### src/rtl/mac_pkg.sv
// Shared constants and the product extension helper for the MAC datapath.
package mac_pkg;

  localparam int unsigned DATA_W_DEF = 16;
  localparam int unsigned ACC_W_DEF  = 40;
  localparam int unsigned LAT_DEF    = 3;
  localparam int unsigned LAT_MAX    = 8;

  // Widest accumulator the extension helper can serve.
  localparam int unsigned EXT_W_MAX  = 128;
  localparam int unsigned EXT_IDX_W  = $clog2(EXT_W_MAX);

  // Sign- or zero-extend the low prod_w bits of p to the full helper width.
  function automatic logic [EXT_W_MAX-1:0] ext_prod(input logic [EXT_W_MAX-1:0] p,
                                                    input int unsigned         prod_w,
                                                    input logic                is_signed);
    logic                 fill;
    logic [EXT_IDX_W-1:0] msb_idx;
    msb_idx  = EXT_IDX_W'(prod_w - 1);
    fill     = is_signed & p[msb_idx];
    ext_prod = '0;
    for (int unsigned i = 0; i < EXT_W_MAX; i++) begin
      ext_prod[EXT_IDX_W'(i)] = (i < prod_w) ? p[EXT_IDX_W'(i)] : fill;
    end
  endfunction

endpackage

### src/rtl/mult_pipe.sv
// Registered multiplier: an operand capture stage followed by LAT product stages,
// each carrying valid/last sideband. All stages advance together on en.
module mult_pipe
  import mac_pkg::*;
#(
  parameter int unsigned DATA_W = DATA_W_DEF,
  parameter int unsigned LAT    = LAT_DEF,
  parameter bit          SIGNED = 1'b1
) (
  input  logic                clk,
  input  logic                rst_n,
  input  logic                en,
  input  logic                in_valid,
  input  logic                in_last,
  input  logic [DATA_W-1:0]   a,
  input  logic [DATA_W-1:0]   b,
  output logic                out_valid,
  output logic                out_last,
  output logic [2*DATA_W-1:0] p
);

  localparam int unsigned PW = 2 * DATA_W;

  logic [DATA_W-1:0] a_q, b_q;
  logic              op_v_q, op_l_q;
  logic [PW-1:0]     a_ext, b_ext, prod;
  logic [PW-1:0]     p_q [LAT];
  logic [LAT-1:0]    v_q, l_q;

  // Low PW bits of the product of the extended operands are exact for both signednesses.
  always_comb begin
    a_ext = SIGNED ? {{DATA_W{a_q[DATA_W-1]}}, a_q} : {{DATA_W{1'b0}}, a_q};
    b_ext = SIGNED ? {{DATA_W{b_q[DATA_W-1]}}, b_q} : {{DATA_W{1'b0}}, b_q};
    prod  = a_ext * b_ext;
  end

  always_ff @(posedge clk or negedge rst_n) begin
    if (!rst_n) begin
      a_q    <= '0;
      b_q    <= '0;
      op_v_q <= 1'b0;
      op_l_q <= 1'b0;
      for (int i = 0; i < LAT; i++) p_q[i] <= '0;
      v_q    <= '0;
      l_q    <= '0;
    end else if (en) begin
      a_q    <= a;
      b_q    <= b;
      op_v_q <= in_valid;
      op_l_q <= in_last;
      p_q[0] <= prod;
      v_q[0] <= op_v_q;
      l_q[0] <= op_l_q;
      for (int i = 1; i < LAT; i++) begin
        p_q[i] <= p_q[i-1];
        v_q[i] <= v_q[i-1];
        l_q[i] <= l_q[i-1];
      end
    end
  end

  assign p         = p_q[LAT-1];
  assign out_valid = v_q[LAT-1];
  assign out_last  = l_q[LAT-1];

endmodule

### src/rtl/mac_pipe.sv
// Pipelined multiply-accumulate with valid/ready handshake, emitting one dot
// product per vector and a sticky overflow flag for that vector.
module mac_pipe
  import mac_pkg::*;
#(
  parameter int unsigned DATA_W = DATA_W_DEF,
  parameter int unsigned ACC_W  = ACC_W_DEF,
  parameter int unsigned LAT    = LAT_DEF,
  parameter bit          SIGNED = 1'b1
) (
  input  logic              clk,
  input  logic              rst_n,
  input  logic              in_valid,
  output logic              in_ready,
  input  logic [DATA_W-1:0] in_a,
  input  logic [DATA_W-1:0] in_b,
  input  logic              in_last,
  output logic              out_valid,
  input  logic              out_ready,
  output logic [ACC_W-1:0]  out_data,
  output logic              out_ovf
);

  localparam int unsigned PW = 2 * DATA_W;

  logic                 adv;
  logic                 tail_v, tail_l;
  logic [PW-1:0]        tail_p;
  logic [EXT_W_MAX-1:0] ext_full;
  logic [ACC_W-1:0]     addend;
  logic [ACC_W:0]       sum;
  logic                 add_ovf;

  logic [ACC_W-1:0] acc_q, acc_d, data_q, data_d;
  logic             ovf_q, ovf_d, out_ovf_q, out_ovf_d, valid_q, valid_d;

  // A pending result that is not being taken freezes everything upstream.
  assign adv      = !(valid_q && !out_ready);
  assign in_ready = adv;

  mult_pipe #(
    .DATA_W (DATA_W),
    .LAT    (LAT),
    .SIGNED (SIGNED)
  ) u_mult (
    .clk       (clk),
    .rst_n     (rst_n),
    .en        (adv),
    .in_valid  (in_valid && adv),
    .in_last   (in_last),
    .a         (in_a),
    .b         (in_b),
    .out_valid (tail_v),
    .out_last  (tail_l),
    .p         (tail_p)
  );

  always_comb begin
    ext_full = ext_prod(EXT_W_MAX'(tail_p), PW, SIGNED);
    addend   = ext_full[ACC_W-1:0];
    sum      = {1'b0, acc_q} + {1'b0, addend};
    // Signed: operands agree in sign but the result does not.
    add_ovf  = SIGNED ? ((acc_q[ACC_W-1] == addend[ACC_W-1]) &&
                         (sum[ACC_W-1] != acc_q[ACC_W-1]))
                      : sum[ACC_W];
  end

  always_comb begin
    acc_d     = acc_q;
    ovf_d     = ovf_q;
    data_d    = data_q;
    out_ovf_d = out_ovf_q;
    valid_d   = valid_q;
    if (adv) begin
      if (valid_q && out_ready) valid_d = 1'b0;
      if (tail_v) begin
        if (!tail_l) begin
          acc_d = sum[ACC_W-1:0];
          ovf_d = ovf_q | add_ovf;
        end else begin
          data_d    = sum[ACC_W-1:0];
          out_ovf_d = ovf_q | add_ovf;
          valid_d   = 1'b1;
          acc_d     = '0;
          ovf_d     = 1'b0;
        end
      end
    end
  end

  always_ff @(posedge clk or negedge rst_n) begin
    if (!rst_n) begin
      acc_q     <= '0;
      ovf_q     <= 1'b0;
      data_q    <= '0;
      out_ovf_q <= 1'b0;
      valid_q   <= 1'b0;
    end else begin
      acc_q     <= acc_d;
      ovf_q     <= ovf_d;
      data_q    <= data_d;
      out_ovf_q <= out_ovf_d;
      valid_q   <= valid_d;
    end
  end

  assign out_valid = valid_q;
  assign out_data  = data_q;
  assign out_ovf   = out_ovf_q;

endmodule

### config.mk
export PLATFORM = ihp-sg13g2
export DESIGN_NAME = mac_pipe
export DESIGN_NICKNAME = d
export VERILOG_FILES = /design/src/rtl/mac_pkg.sv /design/src/rtl/mult_pipe.sv /design/src/rtl/mac_pipe.sv
export SDC_FILE = /design/constraint.sdc
export NUM_CORES = 1
export LEC_CHECK = 0
export BUFFER_PORTS_ARGS = -buffer_cell sg13g2_buf_4
export CORE_MARGIN = 22
export CORE_UTILIZATION = 50
export CTS_CLUSTER_SIZE = 4
export DETAILED_ROUTE_END_ITERATION = 12
export PLACE_DENSITY = 0.67
export SKIP_LAST_GASP = 1
export SYNTH_ARGS = -nofsm -noshare
export SYNTH_HDL_FRONTEND = slang
export SYNTH_SLANG_ARGS = --single-unit
### constraint.sdc
create_clock -name clk -period 7.2 [get_ports clk]
set_input_delay 0.36 -clock clk [delete_from_list [all_inputs] [get_ports clk]]
set_output_delay 0.36 -clock clk [all_outputs]
set_load 0.01 [all_outputs]
-- Yosys cells after proc, flatten, opt, wreduce, memory -nomap -nowiden
Cells that the tools add are included.
Widths: inputs -> output; s select.
- bits in registers: 219
- bits in latches: 0
- memory bits (writable): 0
- bits in read-only memories: 0
- bits of input ports: 37
- output and inout bits: 43
- logic and storage cells: 33
- memories: 0
- add/subtract/negate cells: 1
- multipliers: 1
- div/mod/pow operators: 0
- $lt $le $gt $ge: 0
- eq/ne operators: 2
- shift operators: 0
- multiplexer cells: 5
- bitwise operators: 2
- reductions and logical operators: 8
- operators by type and width (cell ; count):
    $add 40x40->40 ; 1
    $mux 40 ; 1
    $mul 16x16->32 ; 1
    $logic_and 1x1->1 ; 4
    $mux 1 ; 4
    $reduce_and 3->1 ; 1
    $logic_not 1->1 ; 2
    $reduce_and 2->1 ; 1
    $eq 1x1->1 ; 1
    $ne 1x1->1 ; 1
    $not 1->1 ; 1
    $or 1x1->1 ; 1

-- Longest topological paths before layout
Gate-level depths: netlist (run 1).
- depth after elaboration: 5
- gate-level depth with buffers: 40

-- Modules after synthesis
From an unflattened synthesis (run 1), not the netlist that was laid out.
- cell total of the unflattened synthesis: 3637
- area total of the unflattened synthesis: 45680.5 sq um
- modules (own cells, without submodules) (module ; times used ; cells an instance ; area an instance (sq um)):
    mult_pipe ; 1 ; 2886 ; 35232.3
    mac_pipe ; 1 ; 751 ; 10448.2

-- Worst setup path after synthesis (run 1)
No wires, ideal clock.
- path kind: register to register
- from: reg u_mult.b_q[1]
- to: reg u_mult.p_q[95] in the netlist's numbering
- library setup time: 118 ps
- arrival: 3898 ps
- data required time: 7082 ps
- slack: 3184 ps
- stages on the path, launching flop included: 37
- cell sequence: dfrbpq_1 -> buf_8 -> nand4_1 -> a21oi_2 -> and2_1 -> buf_2 -> mux2_1 -> xor2_1 -> nor4_1 -> or4_1 -> buf_1 -> nor2_1 -> xnor2_1 -> a21o_1 -> buf_2 -> a21oi_1 -> o21ai_1 -> o21ai_1 -> o21ai_1 -> buf_2 -> nand3_1 -> a221oi_1 -> o21ai_1 -> buf_4 -> a221oi_1 -> buf_2 -> or3_1 -> a21oi_2 -> o21ai_1 -> a22oi_1 -> buf_4 -> o21ai_1 -> nand3_1 -> buf_4 -> mux2_1 -> a221oi_1 -> nand2b_1
- longest elaborated chain between the ends: 1
- ends and longest elaborated chain (what ; line ; source):
    start: declaration ; mult_pipe.sv:24 ; logic [DATA_W-1:0] a_q, b_q;
    start signal: assignment ; mult_pipe.sv:40 ; b_q <= '0;
    start signal: assignment ; mult_pipe.sv:48 ; b_q <= b;
    $mul 16x16->32 ; mult_pipe.sv:34 ; prod = a_ext * b_ext;
    end signal: indexed assignment ; mult_pipe.sv:55 ; p_q[i] <= p_q[i-1];
    end: declaration ; mult_pipe.sv:27 ; logic [PW-1:0] p_q [LAT];
Every way passes these cells.
A chain may end at the register's enable or synchronous reset.

-- Worst setup path in the final report (run 1)
Ends and elaborated chain as after synthesis.

==> flow_summary.json, run 1 <==
{
  "clockBufferDepth": 3,
  "crit_arrival_ns": 5.41,
  "synthCells": 3375,
  "vias": 22000,
  "antenna_found_initial": 0,
  "hp-class": "input pin to flip-flop",
  "finalCriticalPeriod_ns": 5.25,
  "tightest_slew_ns": 0.424,
  "cts_made_buffers": 64,
  "placed_area_mm2": 0.0426,
  "synth_seq_cells": 219,
  "syn_nets": 3412,
  "grtUsageTotal_pct": 9.43,
  "cts_tree": "built",
  "routed_via_density": 6.41,
  "required_ns": 7.37,
  "overflow": 0,
  "status": "completed",
  "critPathSlowestCell": "xnor2_1",
  "first_global_vias": 21000,
  "syn_area_mm2": 0.0429,
  "firstDrtPassIters": 6,
  "finalHoldViolCount": 0,
  "core_mm2": 0.0852,
  "portBuffers": 79,
  "maxCapViolations": 0,
  "drc_errors": 0,
  "avgSynthCellArea_um2": 12.7,
  "fin_util_pct": 53.5,
  "tapCellCount": 0,
  "drt_iter0_drc": 1310,
  "routed_wl_um": 83000,
  "relSlewSlack_pct": 83.1,
  "cts.repair.resized": 0,
  "max_freq_mhz": 191,
  "cts-hold-fix-buffers": 0,
  "dp.cells": 3359,
  "grt_pass1_wl_um": 132000,
  "critical_path.top_delay_family": "compound AO/OA/AOI/OAI gates",
  "die-area_mm2": 0.114,
  "final_common_cell": "nand2_1",
  "die_w_um": 337,
  "grt_max_degree": 9,
  "mostFrequentLayoutCells": "524 x nand2_1, 477 x xnor2_1, 388 x o21ai_1",
  "rsz0062_at_grt": "no",
  "seq_area_frac_synth_pct": 25.0,
  "setup_viol": 0,
  "die_height_um": 337,
  "cp_max_fo": 8,
  "max_stage_delay_ns": 0.28,
  "initial_core_util_pct": 50.4,
  "timing.critical_path.mode_cell": "o21ai_1",
  "ant_nets": 0,
  "period_share_pct": 72.9,
  "num_rows": 77,
  "root_buffer": "buf_16",
  "postCtsSetupBuffers": 0,
  "slew_viol_final": 0,
  "layout.cells.non_filler": 3425,
  "wl_per_cell_um": 24.2,
  "gp_congestion": 0.511,
  "drv_fanout": 0,
  "clk_latency_ns": 0.29,
  "yosys_warnings": 1,
  "ys_types": 34,
  "drive_gt1_share_pct": 4.61,
  "cp-start-kind": "flip-flop",
  "clk_pin_slew_ns": 0.03,
  "end_kind": "flip-flop",
  "design_area_mm2": 0.0456,
  "ios": 80,
  "antenna-diode-count": 0,
  "area_growth_pct": 6.19,
  "dp_hpwl_um": 68200,
  "path_class": "flip-flop to flip-flop",
  "timing.setup.tns_ns": 0,
  "finalClockSkew_ns": 0.0180,
  "nNetsFinal": 3462,
  "clock_sinks": 219,
  "h-tree-depth": 3,
  "critPathBufInv": 3
}
-- cells in the mapped netlist --
| cell | instances | area, um^2 |
|---|---|---|
| buf_8 | 28 | 660 |
| nor3_2 | 2 | 32.7 |
| nor4_1 | 14 | 152 |
| nor3_1 | 39 | 354 |
| and2_1 | 93 | 844 |
| or4_1 | 4 | 58.1 |
| nand3_1 | 52 | 472 |
| and3_1 | 9 | 114 |
| and4_1 | 10 | 145 |
| mux2_1 | 106 | 1920 |
| xor2_1 | 139 | 2020 |
| or2_1 | 79 | 717 |
| nand2_2 | 4 | 43.5 |
| buf_4 | 16 | 232 |
| nor4_2 | 2 | 43.5 |
| a22oi_1 | 67 | 727 |
| a21oi_2 | 6 | 87.1 |
| buf_2 | 35 | 318 |
| dfrbpq_1 | 219 | 10700 |
| nand4_1 | 35 | 381 |
| nand2_1 | 524 | 3800 |
| nor2_1 | 248 | 1800 |
| a21o_1 | 62 | 787 |
| nand2b_1 | 63 | 572 |
| xnor2_1 | 477 | 6920 |
| buf_1 | 238 | 1730 |
| buf_16 | 3 | 136 |
| inv_1 | 118 | 642 |
| o21ai_1 | 388 | 3520 |
| nor2b_1 | 41 | 372 |
| a221oi_1 | 34 | 494 |
| or3_1 | 22 | 279 |
| a21oi_1 | 189 | 1710 |
| nand3b_1 | 9 | 114 |
-- logic make-up after synthesis --
logic type | synth area share, %
XOR/XNOR | 20.8
AND/OR/NAND/NOR | 24.0
multiplexers | 4.48
buffers and inverters | 8.65
flip-flops | 25.0
AO/OA/AOI/OAI | 17.1
-- cell type report --
class	instances	area, um^2
fillers	4864	39600
multi-input cells	2718	28500
flip-flops and latches	219	10700
clock buffers	65	2950
repair buffers	304	2780
inverters	118	642
clock inverters	1	5.44
-- worst paths after layout --
| kind | end | from | slack, ns | cells past startpoint |
|---|---|---|---|---|
| setup / recovery | u_mult.p_q[95] | u_mult.b_q[1] | 1.95 | 30 |
| hold / removal | u_mult.a_q[15] | in_a[15] | 0.24 | 3 |
| setup reg to reg | u_mult.p_q[95] | u_mult.b_q[1] | 1.95 | 30 |
| hold reg to reg | u_mult.p_q[72] | u_mult.p_q[72] | 0.28 | 2 |
| max in group asynchronous | u_mult.b_q[9] | rst_n | 5.58 | 6 |
| min in group asynchronous | u_mult.p[10] | rst_n | 0.48 | 2 |
-- flip-flops by register name, indices dropped and copies added, names as in the netlist --
| name | cells |
|---|---|
| acc_q | 40 |
| u_mult.op_l_q | 1 |
| u_mult.b_q | 16 |
| out_ovf | 1 |
| u_mult.p | 32 |
| out_data | 40 |
| u_mult.v_q | 3 |
| u_mult.p_q | 64 |
| ovf_q | 1 |
| u_mult.op_v_q | 1 |
| out_valid | 1 |
| u_mult.a_q | 16 |
| u_mult.l_q | 3 |
-- worst min-delay path, delay by kind of cell --
kind | cells | cell delay [ns]
and+or+nand+nor | 1 | 0.03
buffers and inverters | 1 | 0.06
AOI/OAI and AO/OA | 1 | 0.04
-- per-layer routing --
layer | global-route usage (%) | wire length, um | part of all wire (%)
Metal5 | 0 | 84 | 0.10
Metal4 | 0.272 | 3630 | 4.4
Metal3 | 15.3 | 37200 | 45
Metal2 | 23.0 | 42200 | 51
-- through the flow --
stage | worst slack [ns] | hold WS [ns]
after floorplan | 3.18 | 0.262
after global placement | 2.28 | 0.272
after detailed placement | 2.02 | 0.276
after CTS | 2.01 | 0.198
after global routing | 1.37 | 0.192
final | 1.95 | 0.235
Power of run 1 is not shown: default switching activity piles up to over one toggle a cycle in this logic, so the estimate is an artifact.
==> run 2, diff against run 1 <==
- PLACE_DENSITY: 0.67 -> 0.69
- clock period: 7.2 -> 4.3 ns (I/O delays scaled with it)
==> flow_summary.json, run 2 (synthesis gave the netlist of run 1 again) <==
{
  "slew_viol_final": 0,
  "setup_viol": 0,
  "post-route-worst-setup-slack_ns": 0.00479,
  "largest_register_ff_count": 64,
  "core_mm2": 0.0852,
  "initial_core_util_pct": 50.4,
  "final_common_cell": "nand2_1",
  "routed_via_density": 6.27,
  "max_stage_delay_ns": 0.23,
  "status": "completed",
  "die_height_um": 337,
  "required_ns": 4.46,
  "cts_made_buffers": 64,
  "finalClockSkew_ns": 0.0164,
  "drc_errors": 0,
  "num_rows": 77,
  "antenna-diode-count": 0,
  "gp_congestion": 0.492,
  "grtUsageTotal_pct": 9.42,
  "area_growth_pct": 11.4,
  "clockBufferDepth": 3,
  "finalCriticalPeriod_ns": 4.30,
  "die-area_mm2": 0.114,
  "mostFrequentLayoutCells": "503 x nand2_1, 477 x xnor2_1, 388 x o21ai_1",
  "ant_nets": 0,
  "max_freq_mhz": 233,
  "clk_latency_ns": 0.29,
  "ios": 80,
  "root_buffer": "buf_16",
  "cp-start-kind": "flip-flop",
  "drt_iter0_drc": 1316,
  "cp_max_fo": 7,
  "tightest_slew_ns": 0.382,
  "antenna_found_initial": 0,
  "end_kind": "flip-flop",
  "critPathSlowestCell": "nand4_1",
  "cts_tree": "built",
  "portBuffers": 79,
  "grt_max_degree": 9,
  "cts-hold-fix-buffers": 0,
  "overflow": 0,
  "wl_per_cell_um": 23.6,
  "rsz0062_at_grt": "yes",
  "nNetsFinal": 3679,
  "post-place-ws_ns": -0.131,
  "drv_fanout": 0,
  "timing.critical_path.mode_cell": "o21ai_1",
  "firstDrtPassIters": 5,
  "vias": 22800,
  "grt_pass1_wl_um": 132000,
  "clock_sinks": 219,
  "fillers": 4763,
  "finalHoldViolCount": 0,
  "hp-class": "input pin to flip-flop",
  "top_register": "u_mult.p_q",
  "clk_pin_slew_ns": 0.02,
  "relSlewSlack_pct": 84.8,
  "routed_wl_um": 85900,
  "crit_arrival_ns": 4.46,
  "drive_gt1_share_pct": 8.68,
  "seq_area_mm2": 0.0108,
  "first_global_vias": 21500,
  "h-tree-depth": 3,
  "die_w_um": 337,
  "multi_input_area_mm2": 0.0287,
  "period_share_pct": 99.9,
  "dp_hpwl_um": 68500,
  "tapCellCount": 0,
  "path_class": "flip-flop to flip-flop",
  "maxCapViolations": 0
}
==> run 2: cell types whose count changed in the layout (fill, tap and decap cells not counted), sizes merged <==
cell	delta
buf	+217
==> run 2: cell type report <==
type	instances	share of cell area (%)
Multi-Input combinational cell	2718	60.1
Clock buffer	65	6.16
Clock inverter	1	0.0114
Sequential cell	219	22.5
Inverter	118	1.34
Timing Repair Buffer	521	9.92
==> run 2: routing by layer <==
metal	vias up	routed length (um)	GRT usage [%]
Metal3	814	37600	15.2
Metal5	-	7	0
Metal1	11800	-	-
Metal4	4	4830	0.302
Metal2	10200	43500	23.0
==> run 2: stage by stage <==
step	std cells	util (%)	instance area [um^2]	TNS, ns	hold slack [ns]
6_report	3642	56.2	47900	0	0.0845
5_1_grt	3642	56.2	47900	-1.68	0.0290
4_1_cts	3533	54.6	46500	0	0.00910
3_5_place_dp	3457	51.0	43500	-0.258	0.275
3_3_place_gp	3457	51.0	43500	-0.00253	0.272
2_1_floorplan	3375	-	42900	0	0.262
==> run 2: final timing paths <==
| kind | from | end | slack (ns) | depth (start not counted) |
|---|---|---|---|---|
| hold / removal | in_a[11] | u_mult.a_q[11] | 0.08 | 3 |
| hold reg to reg | u_mult.p_q[52] | u_mult.p[20] | 0.28 | 2 |
| setup / recovery | u_mult.a_q[2] | u_mult.p_q[95] | 0.005 | 34 |
| max in group asynchronous | rst_n | u_mult.p_q[92] | 2.96 | 6 |
| setup reg to reg | u_mult.a_q[2] | u_mult.p_q[95] | 0.005 | 34 |
| min in group asynchronous | rst_n | out_ovf | 0.15 | 1 |
==> run 2: timing repair <==
action / CTS / global route
setup buffers: 10 / 109
pin swaps: 8 / 137
gates resized for setup: 2 / 132
setup endpoints to repair: 3 / 12
==> run 2: worst max-delay path: cells and delay by family (launching register included) <==
family	cells	cell delay [ns]
muxes	1	0.12
and+or+nand+nor	11	1.33
AOI/OAI and AO/OA	11	1.26
xor gates and xnor gates	3	0.36
DFF	1	0.22
buffers and inverters	8	0.88
Power of run 2 is left out for the same reason.
==> run 3, diff against run 2 <==
- ABC_AREA: not set -> 1
- PLACE_DENSITY: 0.69 -> 0.7
==> flow_summary.json, run 3 <==
{
  "ant_nets": 0,
  "synth_comb_area_leader": "simple AND/OR/NAND/NOR gates",
  "die_w_um": 324,
  "core_mm2": 0.0772,
  "synth-simple-area-share_pct": 28.7,
  "firstDrtPassIters": 5,
  "max_freq_mhz": 259,
  "ys.flop_type": "dfrbpq_1",
  "slew_viol_final": 0,
  "nNetsFinal": 3318,
  "critPathSlowestCell": "dfrbpq_1",
  "yosys.area.top_type": "dfrbpq_1",
  "clk_latency_ns": 0.29,
  "num_rows": 73,
  "synth_mux_area_share_pct": 3.97,
  "timing.critical_path.mode_cell": "xor2_1",
  "ios": 80,
  "finalClockSkew_ns": 0.0168,
  "overflow": 0,
  "relSlewSlack_pct": 81.7,
  "synth.cells.most_frequent": "596 x nand2_1, 300 x inv_1, 296 x xnor2_1",
  "timing.setup.tns_ns": 0,
  "finalCriticalPeriod_ns": 3.86,
  "grt_max_degree": 9,
  "area_growth_pct": 8.29,
  "required_ns": 4.45,
  "routed_via_density": 5.80,
  "min_delay_path_depth": 3,
  "die-area_mm2": 0.105,
  "tapCellCount": 0,
  "syn_nets": 3147,
  "top_register": "u_mult.p_q",
  "seq_area_frac_synth_pct": 27.3,
  "cts.repair.resized": 0,
  "root_buffer": "buf_16",
  "postCtsSetupBuffers": 0,
  "antenna-diode-count": 0,
  "path_class": "flip-flop to flip-flop",
  "cts_tree": "built",
  "synthCells": 3110,
  "period_share_pct": 89.7,
  "dp_hpwl_um": 58300,
  "tightest_slew_ns": 0.460,
  "crit_arrival_ns": 4.01,
  "synth_xor_area_share_pct": 19.7,
  "die_height_um": 324,
  "antenna_found_initial": 0,
  "final_common_cell": "nand2_1",
  "maxCapViolations": 0,
  "cp-start-kind": "flip-flop",
  "gp_congestion": 0.503,
  "clock_sinks": 219,
  "crit_cells": 30,
  "drv_fanout": 0,
  "clk_pin_slew_ns": 0.02,
  "grtUsageTotal_pct": 8.63,
  "avgSynthCellArea_um2": 12.6,
  "first_global_vias": 18900,
  "drive_gt1_share_pct": 8.17,
  "rsz0062_at_grt": "no",
  "synth.area.top_cells": "dfrbpq_1 27%, nand2_1 11%, xnor2_1 11%",
  "end_kind": "flip-flop",
  "critical_path.top_delay_family": "XOR/XNOR gates",
  "routed_wl_um": 69600,
  "status": "completed",
  "initial_core_util_pct": 50.9,
  "portBuffers": 79,
  "largest_register_ff_count": 64,
  "mostFrequentLayoutCells": "596 x nand2_1, 301 x inv_1, 296 x xnor2_1",
  "critPathBufInv": 4,
  "setup_viol": 0,
  "max_stage_delay_ns": 0.33,
  "syn_area_mm2": 0.0393,
  "synth_seq_cells": 219,
  "fin_util_pct": 55.1,
  "synth_compound_area_share_pct": 10.8,
  "ys_types": 31,
  "cts-hold-fix-buffers": 0,
  "drt_iter0_drc": 914,
  "finalHoldViolCount": 0,
  "drc_errors": 0,
  "yosysMostFrequentCell": "nand2_1",
  "h-tree-depth": 3,
  "grt_pass1_wl_um": 114000,
  "cts_made_buffers": 64,
  "vias": 19000,
  "hp-class": "input pin to flip-flop",
  "synth_top_area_share_pct": 27.3,
  "wl_per_cell_um": 21.2,
  "worstRegToRegCells": 30,
  "cp_max_fo": 8,
  "yosys_warnings": 1,
  "clockBufferDepth": 3
}
==> run 3: path summary, 6_finish.rpt <==
kind                                start             end  slack [ns]
setup / recovery           u_mult.b_q[15]  u_mult.p_q[95]        0.44
min in group asynchronous           rst_n  u_mult.p_q[61]        0.34
hold reg to reg            u_mult.p_q[44]  u_mult.p_q[44]        0.28
hold / removal                   in_b[12]  u_mult.b_q[12]        0.11
max in group asynchronous           rst_n     u_mult.p[4]        2.90
setup reg to reg           u_mult.b_q[15]  u_mult.p_q[95]        0.44
==> run 3: logic make-up after synthesis <==
kind of cell	count (synthesis)
AND/OR/NAND/NOR	1392
XOR/XNOR	533
buffers and inverters	443
AO/OA/AOI/OAI	437
flip-flops	219
multiplexers	86
==> run 3: through the flow <==
step / instances / hold WS [ns] / setup slack (ns) / area [um^2]
2_1_floorplan: 3110 / 0.267 / 1.17 / 39300
3_3_place_gp: 3215 / 0.279 / 0.586 / 39600
3_5_place_dp: 3215 / 0.282 / 0.476 / 39600
4_1_cts: 3281 / 0.0669 / 0.452 / 42600
5_1_grt: 3281 / 0.0671 / 0.0622 / 42600
6_report: 3281 / 0.106 / 0.445 / 42600
==> run 3: worst register-to-register path: cells and delay by family (launching register included) <==
family          cells  stage delay [ns]
buf+inv             4             0.51
simple gates       13             0.92
compound gates      2             0.18
xor+xnor           11             1.79
flops               1             0.33
==> run 3: layout make-up <==
class,count,area [um^2]
clock buffer,65,2950
timing repair buffer,239,2320
sequential,219,10700
fill,4378,34700
clock inverter,1,5.44
multi-input combinational,2448,24900
inverter,309,1700
==> run 3: metal layers <==
metal   wire, um  GRT usage (%)
Metal2     36500           21.4
Metal3     30200           13.8
Metal4      2910          0.137
Metal5        13              0
Power of run 3 is left out for the same reason.
